===== config.mk =====
export PLATFORM = ihp-sg13g2
export DESIGN_NAME = time_char_streamer
export DESIGN_NICKNAME = d
export VERILOG_FILES = /design/src/rtl/time_char_streamer.sv
export SDC_FILE = /design/constraint.sdc
export NUM_CORES = 1
export LEC_CHECK = 0
export BUFFER_PORTS_ARGS = -buffer_cell sg13g2_buf_2
export CORE_UTILIZATION = 40
export CTS_CLUSTER_SIZE = 7
export DETAILED_ROUTE_END_ITERATION = 16
export PLACE_DENSITY_LB_ADDON = 0.1
export REMOVE_ABC_BUFFERS = 1
export SLEW_MARGIN = 10
export SYNTH_ARGS = -nofsm -noshare
export SYNTH_HDL_FRONTEND = slang
export SYNTH_SLANG_ARGS = --single-unit

===== constraint.sdc =====
create_clock -name i_clk -period 4.1 [get_ports i_clk]
set_input_delay 0.82 -clock i_clk [delete_from_list [all_inputs] [get_ports i_clk]]
set_output_delay 0.82 -clock i_clk [all_outputs]
set_load 0.01 [all_outputs]

===== src/rtl/time_char_streamer.sv =====
// time_char_streamer
//   Renders the packed BCD time word as the 8-character string "HH:MM:SS" and
//   streams it one character per valid/ready handshake to an LCD character
//   writer. The digit selected for editing blinks. A frame is sent only when
//   the rendered view (time, select, visible blink state) changes, plus once
//   after reset.
//
// Ports
//   i_clk         system clock, rising edge
//   i_rst         synchronous active-high reset
//   i_time[19:0]  BCD time: [3:0] S1, [6:4] S2, [10:7] M1, [13:11] M2,
//                 [17:14] H1, [19:18] H2
//   i_time_sel    one-hot edit select (bit0=S1 .. bit5=H2), zero = no edit
//   i_char_ready  downstream accepts o_char this cycle
//   o_char_valid  o_char / o_char_pos valid
//   o_char        ASCII character
//   o_char_pos    column 0..7
//   o_frame_done  one-cycle pulse after the last character is accepted
module time_char_streamer #(
   parameter int unsigned CLOCK_FREQUENCY = 27000000,
   parameter int unsigned BLINK_HZ        = 2
) (
   input  logic        i_clk,
   input  logic        i_rst,
   input  logic [19:0] i_time,
   input  logic [5:0]  i_time_sel,
   input  logic        i_char_ready,
   output logic        o_char_valid,
   output logic [7:0]  o_char,
   output logic [2:0]  o_char_pos,
   output logic        o_frame_done
);

   localparam int unsigned HALF_RAW  = CLOCK_FREQUENCY / (2 * BLINK_HZ);
   localparam int unsigned HALF      = (HALF_RAW < 1) ? 1 : HALF_RAW;
   localparam int unsigned CW        = (HALF > 1) ? $clog2(HALF) : 1;
   localparam logic [CW-1:0] HALF_LAST = CW'(HALF - 1);

   typedef enum logic [1:0] {IDLE, SEND, DONE} state_t;

   state_t        state;
   logic [CW-1:0] blink_cnt;
   logic          blink_phase;
   logic [26:0]   view;
   logic [26:0]   snapshot;
   logic [26:0]   last_sent;
   logic          dirty;

   // The blink bit only counts while something is selected, so an idle blink
   // phase flip does not trigger a redundant frame.
   assign view = {i_time, i_time_sel, blink_phase & (|i_time_sel)};

   // Character for column p of a captured view {time, sel, blink}.
   function automatic logic [7:0] char_at(input logic [26:0] v, input logic [2:0] p);
      logic [19:0] t;
      logic [5:0]  s;
      logic        b;
      logic [3:0]  d;
      logic        sel_bit;
      logic        colon;
      logic [7:0]  c;
      t       = v[26:7];
      s       = v[6:1];
      b       = v[0];
      d       = '0;
      sel_bit = 1'b0;
      colon   = 1'b0;
      case (p)
         3'd0: begin d = {2'b00, t[19:18]}; sel_bit = s[5]; end
         3'd1: begin d = t[17:14];          sel_bit = s[4]; end
         3'd3: begin d = {1'b0, t[13:11]};  sel_bit = s[3]; end
         3'd4: begin d = t[10:7];           sel_bit = s[2]; end
         3'd6: begin d = {1'b0, t[6:4]};    sel_bit = s[1]; end
         3'd7: begin d = t[3:0];            sel_bit = s[0]; end
         default: colon = 1'b1;
      endcase
      if (colon)
         c = 8'h3A;
      else if (b && sel_bit)
         c = 8'h20;
      else if (d > 4'd9)
         c = 8'h3F;
      else
         c = {4'h3, d};
      return c;
   endfunction

   // Free-running blink timer, independent of the frame FSM.
   always_ff @(posedge i_clk) begin
      if (i_rst) begin
         blink_cnt   <= '0;
         blink_phase <= 1'b0;
      end else if (blink_cnt == HALF_LAST) begin
         blink_cnt   <= '0;
         blink_phase <= ~blink_phase;
      end else begin
         blink_cnt <= blink_cnt + 1'b1;
      end
   end

   always_ff @(posedge i_clk) begin
      if (i_rst) begin
         state        <= IDLE;
         o_char_valid <= 1'b0;
         o_char       <= '0;
         o_char_pos   <= '0;
         o_frame_done <= 1'b0;
         dirty        <= 1'b1;
      end else begin
         case (state)
            IDLE: begin
               o_frame_done <= 1'b0;
               if (dirty || (view != last_sent)) begin
                  snapshot     <= view;
                  dirty        <= 1'b0;
                  o_char_pos   <= '0;
                  o_char       <= char_at(view, 3'd0);
                  o_char_valid <= 1'b1;
                  state        <= SEND;
               end
            end
            SEND: begin
               if (o_char_valid && i_char_ready) begin
                  if (o_char_pos == 3'd7) begin
                     o_char_valid <= 1'b0;
                     o_frame_done <= 1'b1;
                     state        <= DONE;
                  end else begin
                     o_char_pos <= o_char_pos + 3'd1;
                     o_char     <= char_at(snapshot, o_char_pos + 3'd1);
                  end
               end
            end
            DONE: begin
               o_frame_done <= 1'b0;
               last_sent    <= snapshot;
               state        <= IDLE;
            end
            default: state <= IDLE;
         endcase
      end
   end

endmodule


### Word-level counts from Yosys, hierarchy flattened

Index checks and enable logic that the tools add are counted.

* logic and storage cells: 87
* bits of input ports: 29
* output and inout port bits: 13
* bits in registers: 94

* add/sub/neg operators: 2
* $lt $le $gt $ge: 1
* muxes and demuxes: 38
* bitwise operators: 3
* reduce and logical (&&, ||, !) cells: 19
* eq/ne operators: 14

Operators with widths (count)
* $ne A27 B27 Y1: 1
* $mux W8: 3
* $pmux W4 S6: 1
* $add A23 B1 Y23 const B: 1
* $eq A23 B23 Y1 const B: 1
* $mux W4: 5
* $pmux W8 S2: 1
* $mux W5: 3
* $mux W1: 14
* $eq A3 B3 Y1 const B: 4
* $reduce_or A6 Y1: 2
* $mux W3: 3
* $reduce_and A3 Y1: 3
* $ne A2 B2 Y1 const B: 4
* $reduce_and A4 Y1: 2
* $mux W2: 3
* $pmux W1 S6: 1
* $pmux W3 S2: 1
* $gt A4 B4 Y1 const B: 1
* $pmux W1 S2: 2
* $pmux W2 S2: 1
* $reduce_and A2 Y1: 2
* $reduce_bool A2 Y1: 2
* $reduce_or A2 Y1: 2
* 11 further kinds: 14

### Depth between registers and ports, before layout

Gate-level depths: netlist of run 1.

* depth after elaboration: 14
* gate-level depth with buffers: 9
* gate-level depth less buffers: 6

### Worst setup path after synthesis of run 1

OpenSTA, ideal clock, no wires.

* path type: input-to-reg
* from: input port i_time_sel[5]
* to: register snapshot[0]
* data arrival time: 1.829 ns
* buffers on the path: 2
* slack: 2.149 ns
* required time: 3.978 ns
* setup time: 0.122 ns
* stages: 8
* cells stage by stage: nor4_1 nor2_1 nor4_2 and3_1 or4_1 buf_2 buf_8 mux2_1

* longest elaborated chain between the ends: 5

Ends and longest elaborated chain
* start: declaration: line 26 `input logic [5:0] i_time_sel,`
* $reduce_or A6 Y1: line 51 `assign view = {i_time, i_time_sel, blink_phase & (|i_time_sel)};`
* $and A1 B1 Y1: line 51
* $ne A27 B27 Y1: line 113 `if (dirty || (view != last_sent)) begin`
* $logic_or A1 B1 Y1: line 113
* $reduce_and A3 Y1 (no source line)
* end signal: assignment: line 114 `snapshot <= view;`
* end: declaration: line 45 `logic [26:0] snapshot;`

Parallel ways exist; a longest one is shown, timed or not.
A chain may end at the register's enable or synchronous reset.

### Final worst setup path of run 1

* from: input port i_time_sel[5]
* to: register snapshot[18]

* longest elaborated chain between the ends: 5

Ends and longest elaborated chain (line)
* $reduce_or A6 Y1: 51
* $and A1 B1 Y1: 51
* $ne A27 B27 Y1 *: 113
* $logic_or A1 B1 Y1 *: 113
* $reduce_and A3 Y1 (no source line) *

Every way passes the cells marked *; elsewhere a longest branch is shown, timed or not.

==> summary.md, run 1 <==
| Metric | Value |
|---|---|
| Number of buffers added by the clock tree synthesis step | `17` |
| Worst-case clock buffer depth | `2` |
| Net count reported at finish | `583` |
| Latest clock arrival within the worst-skew pair | `0.30 ns` |
| I/O Buffers | `39` |
| TritonCTS sink count | `92` |
| Final number of hold-violating endpoints | `0` |
| Chip Height | `180 microns` |
| Via count of the first global-routing pass | `3378` |
| Number of max-cap violations | `0` |
| Antenna-violating nets left | `0` |
| Simple-gate portion of the synthesized area | `14.7%` |
| Largest family of logic cells by synthesized area | `simple AND/OR/NAND/NOR gates` |
| Antenna violations before repair | `0` |
| Die Area | `0.0323 sq mm` |
| Worst hold slack | `0.291 ns` |
| Maximum number of pins on one net before global-route repair | `17` |
| Clock-pin slew reported for the worst setup and hold paths after clock tree synthesis | `0.03 ns` |
| X dimension of the die | `180 microns` |
| Number of unique standard cell types used by synthesis | `34` |
| Final Setup Violations | `0` |
| Mean area per synthesized cell | `20.3 sq um` |
| Class of the most critical hold timing path | `register to register` |
| Sequential power share | `56.7%` |
| Total congestion overflow | `0` |
| Summed negative setup slack over all endpoints | `0 ns` |
| CP Data Required Time | `4.27 ns` |
| Tightest Pin Transition | `0.355 ns` |
| Slowest cell on crit path | `nor4_1` |
| Worst slew margin relative to its limit | `85.8%` |
| Setup fix buffers added after clock tree synthesis | `0` |
| Crit path buffers/inverters | `3` |
| Yosys Warn Count | `1` |
| Area added between synthesis and finish | `19.3%` |
| Register bit count reported by yosys | `92` |
| Final clock skew | `0.00933 ns` |
| PD cells | `237 mW/mm^2` |
| Sum of net half-perimeters after detailed placement | `11.1 mm` |
| Leakage power of the design | `691 nW` |
| Cell area after synthesis | `0.00838 sq mm` |
| Gpl congestion | `0.482` |
| Share of post-route cells with drive strength above 1 | `11.0%` |
| Max Clock Freq | `439 MHz` |
| First-pass GRT wire length | `21.8 mm` |
| RSZ-0062 raised after global routing | `no` |
| TritonCTS clock tree | `done` |
| Clock root buffer | `buf_8` |
| Top Family by Delay on Critical Path | `simple AND/OR/NAND/NOR gates` |
| DR pass1 iterations | `4` |
| Cell count after synthesis | `413` |
| Startpoint class of the critical path | `primary input` |
| Antenna cells | `0` |
| Internal power | `1.98 mW` |
| Most Frequent Cell on Critical Path | `buf_1` |
| Fraction of the yosys area taken by sequential cells | `53.8%` |
| Number of hold buffers added after cts | `0` |
| Deepest level of the CTS H-tree | `4` |
| Initial Util | `41.5%` |
| Category of the most critical setup path | `primary input to register` |
| Net Sw Power | `0.390 mW` |
| WP data arrival | `2.45 ns` |
| GR Util All Layers | `6.14%` |
| Switching share of power | `16.4%` |
| Tapcells | `0` |
| Delay contributed by the slowest stage of the critical path | `0.28 ns` |
| Share of cell area taken by muxes after synthesis | `13.9%` |
| Cells traversed along the worst timing path | `buf_2 -> nor4_1 -> nor2_1 -> nor4_2 -> and3_1 -> or4_1 -> buf_1 -> buf_1 -> mux2_1` |
| Row cnt | `37` |
| Final critical-path share of the clock period | `55.5%` |
| Routed vias | `3075` |
| Endpoint class of the critical path | `register` |
| Failing checks | `fanout limit` |
| Final Max Slew Viols | `0` |
| Number of remaining DRC errors | `0` |
| Gates resized, CTS repair | `0` |
| Final Critical Period | `2.28 ns` |
| Post-synthesis compound-gate area fraction | `4.39%` |
| Worst VDD drop | `2.34 mV` |
| Detailed-route wire length per cell | `25.2 microns` |
| Pins over their fanout limit | `1` |
| Status | `complete, but fails checks` |
| Number of DRC markers in iteration 0 | `75` |
| Xor and xnor fraction of the mapped netlist area | `8.66%` |
| Peak fanout along the critical path | `7` |
| Sum of routed wire length over all layers | `14.0 mm` |
| Share of total power in the clock network | `36.1%` |
| Via-to-Cell Ratio | `5.53` |
| Core area | `0.0202 sq mm` |
| Count of boundary I/O pins | `42` |
| Proportion of power drawn by combinational gates | `7.2%` |
-- registers in the layout, indices dropped and copies added (netlist names) --
name,cells
o_frame_done,1
o_char,6
state,2
blink_cnt,23
dirty,1
o_char_pos,3
blink_phase,1
o_char_valid,1
snapshot,27
last_sent,27
-- layout by cell type, fill, tap and decap left out, types with 5 or more instances in the layout --
cell type,synthesis,final
nor2b_1,7,7
xor2_1,13,13
dfrbpq_1,92,92
buf_1,18,21
nand2_1,18,18
tiehi,1,92
nand3_1,12,12
inv_1,8,12
a221oi_1,8,8
buf_16,0,16
and2_1,6,6
nor3_1,7,7
o21ai_1,10,10
nor2_1,37,37
mux2_1,62,62
buf_2,6,39
nand4_1,15,15
nor4_1,5,5
xnor2_1,37,37
a21oi_1,14,14
-- through the flow --
step                cell area [sq um]  utilization [%]  worst slack, ns  cells  power (mW)
CTS                             10000             49.5             1.81    556        2.40
global route                    10000             49.5             1.65    556        2.45
floorplan                        8720                -             1.83    475        1.46
global placement                 9230             45.7             1.58    535        1.52
finish                          10000             49.5             1.82    556        2.37
detailed placement               9230             45.7             1.51    535        1.53
-- worst min-delay path, stage by stage, from the launching register on --
cell	delay, ns
dfrbpq_1	0.18
a21oi_1	0.05
nor2_1	0.03
-- routing by layer --
layer	up-vias	part of all wire, %	wire length [microns]	track usage, %
Metal1	1695	-	-	-
Metal2	1339	47	6610	13.2
Metal3	41	51	7110	11.5
Metal4	0	2.0	286	0
Metal5	-	0	0	0
-- cell usage after synthesis (all sizes together) --
library cell   n  area share, %
nor2          39            3.5
a221oi         8            1.4
nand3         12            1.3
inv            8           0.52
dfrbpq        92             54
mux4           1           0.45
a21oi         14            1.5
buf           30            3.9
nand3b         4           0.61
mux2          62             13
and2           6           0.65
nor4           6           0.91
a22oi          2           0.26
and4           4           0.69
nor2b          8           0.91
xor2          13            2.3
xnor2         37            6.4
nand2b         3           0.32
and3           4           0.61
tielo          1          0.087
o21ai         10            1.1
nor3           8           0.95
nand4         15            1.9
nand2         18            1.6
or4            2           0.35
or2            4           0.43
tiehi          1          0.087
a21o           1           0.15
-- final timing paths --
check | start | endpoint | slack, ns | cells after the start
worst max-delay path | i_time_sel[5] | snapshot[18] | 1.82 | 9
worst min-delay path | o_char[5] | o_char[5] | 0.29 | 2
worst max register to register | blink_phase | snapshot[18] | 2.26 | 8
worst min register to register | o_char[5] | o_char[5] | 0.29 | 2
-- cell families (layout without fill, tap and decap cells) --
kind of cell           Yosys count  in the layout
AND/OR/NAND/NOR                133            133
buffers and inverters           38             89
XOR/XNOR                        50             50
flip-flops                      92             92
multiplexers                    63             63
other                            2             94
AO/OA/AOI/OAI                   35             35
-- power groups by stage --
stage | Sequential (mW) | Combinational (mW) | Clock, mW
final | 1.34 | 0.171 | 0.855
after global routing | 1.35 | 0.189 | 0.909
after CTS | 1.35 | 0.171 | 0.879
after detailed placement | 1.36 | 0.170 | 0
after global placement | 1.35 | 0.170 | 0
after floorplan | 1.34 | 0.114 | 0
-- cell type report --
type,instances,area [sq um]
fillers,1158,10200
flip-flops and latches,92,4510
multi-input cells,281,3490
clock buffers,17,749
tie cells,94,682
repair buffers,60,506
inverters,8,43.5
clock inverters,4,21.8
No activity file was read; power rests on OpenSTA's default activity.
==> run 2, diff against run 1 <==
- ABC_AREA: default -> 1
- clock period: 4.1 -> 2.15 ns (I/O delays scaled with it)
==> summary.md, run 2 <==
| Metric | Value |
|---|---|
| Status | `complete, but fails checks` |
| Failing checks | `fanout limit` |
| Final Critical Period | `1.59 ns` |
| Initial Util | `41.0% (-0.50 points)` |
| Top flop regs | `last_sent (27), snapshot (27), blink_cnt (23)` |
| Latest clock arrival within the worst-skew pair | `0.30 ns (about the same)` |
| Number of remaining DRC errors | `0 (unchanged)` |
| Register bit count reported by yosys | `92 (unchanged)` |
| Share of post-route cells with drive strength above 1 | `10.7% (-0.27 points)` |
| Pins over their fanout limit | `1 (unchanged)` |
| Worst hold path endpoint | `blink_cnt[0]` |
| Commonest cells after routing, fill and taps aside | `92 x dfrbpq_1, 92 x tiehi, 75 x inv_1, 74 x nor2_1, 61 x nand2_1` |
| Sequential power share | `56.5% (-0.2 points)` |
| Final clock skew | `0.00528 ns (-0.00405 ns)` |
| Gates resized, CTS repair | `0 (unchanged)` |
| Final Max Slew Viols | `0 (unchanged)` |
| Area added between synthesis and finish | `22.7%` |
| Delay contributed by the slowest stage of the critical path | `0.26 ns (-0.02 ns)` |
| Yosys Warn Count | `1 (unchanged)` |
| Tightest Pin Transition | `0.453 ns (+0.0982 ns)` |
| Metal3 wire len | `6.79 mm (-4.5%)` |
| Mean area per synthesized cell | `15.5 sq um (-24%)` |
| I/O Buffers | `39 (unchanged)` |
| Post-layout total power | `4.44 mW (+87%)` |
| Chip Height | `178 microns (-1.1%)` |
| Reg2Reg Launch Point | `blink_cnt[2]` |
| Yosys top cell area share | `55.3% (+1.6 points)` |
| Most instantiated library cell after synthesis | `dfrbpq_1` |
| DR pass1 iterations | `4 (unchanged)` |
| Number of instances in the placed design | `661 (+24%)` |
| Slowest cell on crit path | `nand4_1` |
| Class of the most critical hold timing path | `register to register` |
| Primary FF master, synth | `dfrbpq_1` |
| RSZ-0062 raised after global routing | `no` |
| Crit path buffers/inverters | `1 (-2)` |
| GR Util All Layers | `6.57% (+0.43 points)` |
| Peak fanout along the critical path | `4 (-3)` |
| Worst slew margin relative to its limit | `81.9% (-3.9 points)` |
| Metal3 capacity usage during global routing | `11.3% (-0.17 points)` |
| Cells traversed along the worst timing path | `inv_8 -> nor3_2 -> nand4_1 -> nor4_2 -> nand2_2 -> nor2b_2 -> nand2_2 -> nor3_2 -> nor2_1 -> nor3_2` |
| First-pass GRT wire length | `23.0 mm (+5.8%)` |
| Layout Cells excl Fill | `682 (+23%)` |
| # fillers | `1154 (-0.35%)` |
| Sum of net half-perimeters after detailed placement | `11.6 mm (+4.4%)` |
| Number of unique standard cell types used by synthesis | `30 (-12%)` |
| Maximum number of pins on one net before global-route repair | `17 (unchanged)` |
| Fraction of the yosys area taken by sequential cells | `55.3% (+1.6 points)` |
| Number of hold buffers added after cts | `0 (unchanged)` |
| Antenna-violating nets left | `0 (unchanged)` |
| Antenna violations before repair | `0 (unchanged)` |
| Clock-pin slew reported for the worst setup and hold paths after clock tree synthesis | `0.03 ns (about the same)` |
| Count of boundary I/O pins | `42 (unchanged)` |
| Most Frequent Cell on Critical Path | `nor3_2` |
| Metal2 Wirelength | `7.41 mm (+12%)` |
| Endpoint class of the critical path | `register` |
| Gpl congestion | `0.463 (-4.0%)` |
| Cell taking the most area after synthesis | `dfrbpq_1` |
| Final critical-path share of the clock period | `74.1%` |
| Leakage power of the design | `665 nW (-3.7%)` |
| Tapcells | `0 (unchanged)` |
| Top area cells in the synthesized netlist | `dfrbpq_1 55%, nor2_1 6.6%, nand2_1 5.4%, inv_1 4.7%, o21ai_1 4.2%` |
| Cell area after synthesis | `0.00814 sq mm (-2.8%)` |
| Proportion of power drawn by combinational gates | `6.5% (-0.7 points)` |
| Net Sw Power | `0.761 mW (+95%)` |
| CP Data Required Time | `2.32 ns (-1.95 ns)` |
| R2r setup slk | `0.56 ns (-1.70 ns)` |
| Max Clock Freq | `628 MHz` |
| Cells on worst reg2reg path | `10 (+2)` |
| Final Setup Violations | `0 (unchanged)` |
| Number of max-cap violations | `0 (unchanged)` |
| Routed vias | `3561 (+16%)` |
| Top cells by instance count after synthesis | `92 x dfrbpq_1, 74 x nor2_1, 71 x inv_1` |
| TritonCTS sink count | `92 (unchanged)` |
| Total congestion overflow | `0 (unchanged)` |
| Worst-case clock buffer depth | `2 (unchanged)` |
| Sum of routed wire length over all layers | `14.4 mm (+2.8%)` |
| Die Area | `0.0316 sq mm (-2.3%)` |
| Most used routing layer | `Metal2` |
| Core area | `0.0199 sq mm (-1.7%)` |
| Routed wire length on Metal4 | `207 microns (-28%)` |
| Grt Metal2 use | `15.4% (+2.2 points)` |
| Row cnt | `37 (unchanged)` |
| Setup fix buffers added after clock tree synthesis | `0 (unchanged)` |
| Startpoint of the lowest-slack hold path | `blink_cnt[0]` |
| Clock root buffer | `buf_8` |
| X dimension of the die | `178 microns (-1.1%)` |
| Top Family by Delay on Critical Path | `simple AND/OR/NAND/NOR gates` |
| GR Metal4 Demand/Resource | `0% (unchanged)` |
| Switching share of power | `17.1% (+0.70 points)` |
| Hold Path Stages | `1 (-1)` |
| PD cells | `444 mW/mm^2 (+88%)` |
| Final number of hold-violating endpoints | `0 (unchanged)` |
| Deepest level of the CTS H-tree | `4 (unchanged)` |
| Antenna cells | `0 (unchanged)` |
| Detailed-route wire length per cell | `21.1 microns (-16%)` |
| TritonCTS clock tree | `done` |
| WP data arrival | `1.76 ns (-0.69 ns)` |
| Capturing point of the worst reg2reg path | `blink_cnt[20]` |
| Internal power | `3.68 mW (+86%)` |
| Via-to-Cell Ratio | `5.22 (-5.6%)` |
| Worst VDD drop | `8.27 mV (+250%)` |
| Cell count after synthesis | `525 (+27%)` |
| Share of total power in the clock network | `37.0% (+0.9 points)` |
| Startpoint class of the critical path | `register` |
| Worst setup path startpoint | `blink_cnt[2]` |
| Number of DRC markers in iteration 0 | `138 (+84%)` |
| Worst hold slack | `0.281 ns (-0.00948 ns)` |
| Via count of the first global-routing pass | `3731 (+10%)` |
| Net count reported at finish | `709 (+22%)` |
| Number of buffers added by the clock tree synthesis step | `17 (unchanged)` |
| Category of the most critical setup path | `register to register` |
[run 2: cell types whose count changed in the layout (fill, tap and decap cells not counted), sizes merged, moves of 9 or more]
| cell | before | now |
|---|---|---|
| mux2 | 62 | 3 |
| xor2 | 13 | 4 |
| inv | 12 | 77 |
| nor2 | 39 | 74 |
| nand2 | 18 | 64 |
| nor3 | 8 | 37 |
| xnor2 | 37 | 10 |
| o21ai | 10 | 38 |
| a21oi | 14 | 37 |
[run 2: power groups by stage]
stage          Sequential, mW  Combinational [mW]  Clock (mW)
6_report                 2.51               0.291        1.64
5_1_grt                  2.52               0.336        1.74
4_1_cts                  2.51               0.291        1.68
3_5_place_dp             2.53               0.289           0
3_3_place_gp             2.53               0.285           0
2_1_floorplan            2.51               0.179           0
[run 2: logic make-up (layout without fill, tap and decap cells)]
group / after synthesis / count (layout) / share of synthesized area (%)
XOR/XNOR: 14 / 14 / 2.50
multiplexers: 3 / 3 / 0.668
AND/OR/NAND/NOR: 231 / 231 / 23.9
flip-flops: 92 / 92 / 55.3
other: 2 / 94 / 0.178
AO/OA/AOI/OAI: 89 / 89 / 10.5
buffers and inverters: 94 / 159 / 6.93
[run 2: worst max path at each step]
| stage | end | slack, ns | depth (start not counted) |
|---|---|---|---|
| after floorplan | snapshot[0] | -0.20 | 8 |
| after global routing | o_char[1] | 0.37 | 11 |
| after CTS | blink_cnt[20] | 0.54 | 10 |
| after detailed placement | o_char[1] | 0.26 | 12 |
| after global placement | o_char[1] | 0.25 | 12 |
| final | blink_cnt[20] | 0.56 | 10 |
[run 2: metrics by stage]
stage          cell area (sq um)  setup slack (ns)  setup TNS [ns]  utilization [%]
3_3_place_gp                9220             0.250               0             46.4
3_5_place_dp                9220             0.260               0             46.4
2_1_floorplan               8660            -0.199           -4.39                -
6_report                    9990             0.557               0             50.3
5_1_grt                     9990             0.370               0             50.3
4_1_cts                     9990             0.540               0             50.3
[run 2: worst reg2reg max path, delay by kind of cell (launching register included)]
kind	cells	stage delay, ns
buffers and inverters	1	0.04
flip-flops	1	0.24
AND/OR/NAND/NOR	9	1.20
[run 2: area by class of cell]
cell class              count  area (sq um)  share of cell area (%)
tie cells                  94           682                    6.83
clock buffers              17           749                    7.50
repair buffers             65           561                    5.61
clock inverters             4          21.8                   0.218
flip-flops and latches     92          4510                    45.1
multi-input cells         337          3060                    30.6
inverters                  73           412                    4.12
[run 2: layer usage]
metal | share of wire (%) | vias to the layer above
Metal4 | 1.4 | 0
Metal3 | 47 | 36
Metal1 | - | 2004
Metal2 | 51 | 1521
Metal5 | 0 | -
==> run 3, diff against run 2 <==
- ABC_AREA: 1 -> 0
- clock period: 2.15 -> 1.5 ns (I/O delays scaled with it)
==> summary.md, run 3 (same netlist as run 1, synthesis figures left out) <==
| Metric | Value |
|---|---|
| Share of post-route cells with drive strength above 1 | `14.0% (+3.3 points)` |
| Total congestion overflow | `0 (unchanged)` |
| Setup slack of the critical path after layout | `0.0805 ns (-0.477 ns)` |
| Clock-pin slew reported for the worst setup and hold paths after clock tree synthesis | `0.03 ns (about the same)` |
| GR Util All Layers | `6.22% (-0.35 points)` |
| CP Data Required Time | `1.68 ns (-0.64 ns)` |
| Share of total power in the clock network | `35.8% (-1.2 points)` |
| Class of the most critical hold timing path | `primary input to register` |
| TritonCTS clock tree | `done` |
| Tapcells | `0 (unchanged)` |
| DR pass1 iterations | `4 (unchanged)` |
| Final Setup Violations | `0 (unchanged)` |
| Deepest level of the CTS H-tree | `4 (unchanged)` |
| Worst VDD drop | `11.3 mV (+37%)` |
| Antenna cells | `0 (unchanged)` |
| Via count of the first global-routing pass | `3565 (-4.4%)` |
| Final Critical Period | `1.42 ns (-0.173 ns)` |
| Proportion of power drawn by combinational gates | `8.2% (+1.7 points)` |
| Final Max Slew Viols | `0 (unchanged)` |
| Via-to-Cell Ratio | `5.35 (+2.5%)` |
| Worst setup timing slack at the placement stage | `-0.123 ns (-0.383 ns)` |
| Peak fanout along the critical path | `8 (+4)` |
| Status | `complete, but fails checks` |
| Endpoint class of the critical path | `register` |
| Latest clock arrival within the worst-skew pair | `0.30 ns (about the same)` |
| Failing checks | `fanout limit` |
| Area added between synthesis and finish | `26.8%` |
| Die Area | `0.0323 sq mm (+2.3%)` |
| Area occupied by multi-input gates | `0.00352 sq mm (+15%)` |
| Net count reported at finish | `641 (-9.6%)` |
| Initial Util | `41.5% (+0.50 points)` |
| Post-layout total power | `6.56 mW (+48%)` |
| Commonest cells after routing, fill and taps aside | `92 x tiehi, 91 x dfrbpq_1, 62 x mux2_1, 58 x buf_1, 53 x buf_2` |
| I/O Buffers | `39 (unchanged)` |
| RSZ-0062 raised after global routing | `yes` |
| Sum of net half-perimeters after detailed placement | `11.3 mm (-2.9%)` |
| PD cells | `617 mW/mm^2 (+39%)` |
| Max Clock Freq | `704 MHz (+12%)` |
| Placement Cell Area | `0.00975 sq mm (+5.8%)` |
| Sequential power share | `56.0% (-0.5 points)` |
| Clock root buffer | `buf_8` |
| WP data arrival | `1.60 ns (-0.16 ns)` |
| Worst hold slack | `0.210 ns (-0.0714 ns)` |
| Number of max-cap violations | `0 (unchanged)` |
| Switching share of power | `16.6% (-0.58 points)` |
| TritonCTS sink count | `92 (unchanged)` |
| Number of instances in the placed design | `589 (-11%)` |
| Maximum number of pins on one net before global-route repair | `17 (unchanged)` |
| Final critical-path share of the clock period | `94.6% (+21 points)` |
| Sum of routed wire length over all layers | `14.2 mm (-1.7%)` |
| Net Sw Power | `1.09 mW (+43%)` |
| Internal power | `5.47 mW (+49%)` |
| Worst slew margin relative to its limit | `91.3% (+9.4 points)` |
| Pins over their fanout limit | `1 (unchanged)` |
| Number of DRC markers in iteration 0 | `108 (-22%)` |
| Worst-case clock buffer depth | `2 (unchanged)` |
| Register cell area after layout | `0.00451 sq mm (about the same)` |
| Number of buffers added by the clock tree synthesis step | `17 (unchanged)` |
| Chip Height | `180 microns (+1.2%)` |
| Gpl congestion | `0.483 (+4.2%)` |
| # fillers | `1149 (-0.43%)` |
| First-pass GRT wire length | `22.4 mm (-2.8%)` |
| Layout Cells excl Fill | `614 (-10%)` |
| Row cnt | `37 (unchanged)` |
| Count of boundary I/O pins | `42 (unchanged)` |
| Category of the most critical setup path | `register to register` |
| Core area | `0.0202 sq mm (+1.7%)` |
| Startpoint class of the critical path | `register` |
| Antenna violations before repair | `0 (unchanged)` |
| Leakage power of the design | `654 nW (-1.7%)` |
| Antenna-violating nets left | `0 (unchanged)` |
| Most common library cell in the layout ignoring fill and taps | `tiehi` |
| Top flop regs | `last_sent (27), snapshot (27), blink_cnt (23)` |
| Number of hold buffers added after cts | `0 (unchanged)` |
| Final number of hold-violating endpoints | `0 (unchanged)` |
| Number of remaining DRC errors | `0 (unchanged)` |
| Detailed-route wire length per cell | `23.0 microns (+9.1%)` |
| X dimension of the die | `180 microns (+1.2%)` |
| Final clock skew | `0.00753 ns (+0.00225 ns)` |
| Routed vias | `3285 (-7.8%)` |
| Tightest Pin Transition | `0.218 ns (-0.235 ns)` |
| Final design instance area without fill | `0.0106 sq mm (+6.4%)` |
==> run 3: worst max-delay path, stage by stage, from the launching register on <==
cell,delay [ns]
dfrbpq_2,0.19
xnor2_1,0.09
nand4_1,0.18
nor4_2,0.17
buf_2,0.12
and3_1,0.12
or4_1,0.10
buf_8,0.10
buf_2,0.09
mux2_1,0.15
==> run 3: layer usage <==
metal   routed length, microns  GRT usage (%)  part of all wire (%)  vias up
Metal1                       -              -                     -     1813
Metal2                    6970           14.1                    49     1431
Metal3                    6970           11.0                    49       41
Metal4                     207              0                   1.5        0
Metal5                       0              0                     0        -
==> run 3: area by class of cell <==
cell class	count	share of cell area (%)
clock inverter	4	0.205
inverter	8	0.410
timing repair buffer	118	10.4
clock buffer	17	7.05
tie	94	6.42
multi-input combinational	281	33.1
sequential	92	42.4
==> run 3: path summary, 6_finish.rpt <==
check | slack (ns) | cells after the start | from | end
worst max-delay path | 0.08 | 9 | last_sent[3] | snapshot[16]
worst min register to register | 0.29 | 2 | o_char[5] | o_char[5]
worst max register to register | 0.08 | 9 | last_sent[3] | snapshot[16]
worst min-delay path | 0.21 | 2 | i_time[11] | snapshot[18]
==> run 3: power by group through the flow <==
stage | sequential, mW | clock [mW] | combinational (mW)
detailed placement | 3.71 | 0 | 0.523
floorplan | 3.67 | 0 | 0.311
global placement | 3.70 | 0 | 0.520
finish | 3.67 | 2.35 | 0.539
global route | 3.70 | 2.48 | 0.591
CTS | 3.68 | 2.39 | 0.525
==> run 3: timing repair <==
item / 4_1_cts / 5_1_grt
endpoints found under the setup margin: 0 / 31
setup buffers: 0 / 4
gates resized for setup: 0 / 8
==> run 3: per-stage QoR <==
stage,utilization (%),TNS [ns]
6_report,52.6,0
5_1_grt,52.6,-0.653
4_1_cts,52.1,0
3_5_place_dp,48.3,-3.61
3_3_place_gp,48.3,-3.32
2_1_floorplan,-,-11.57
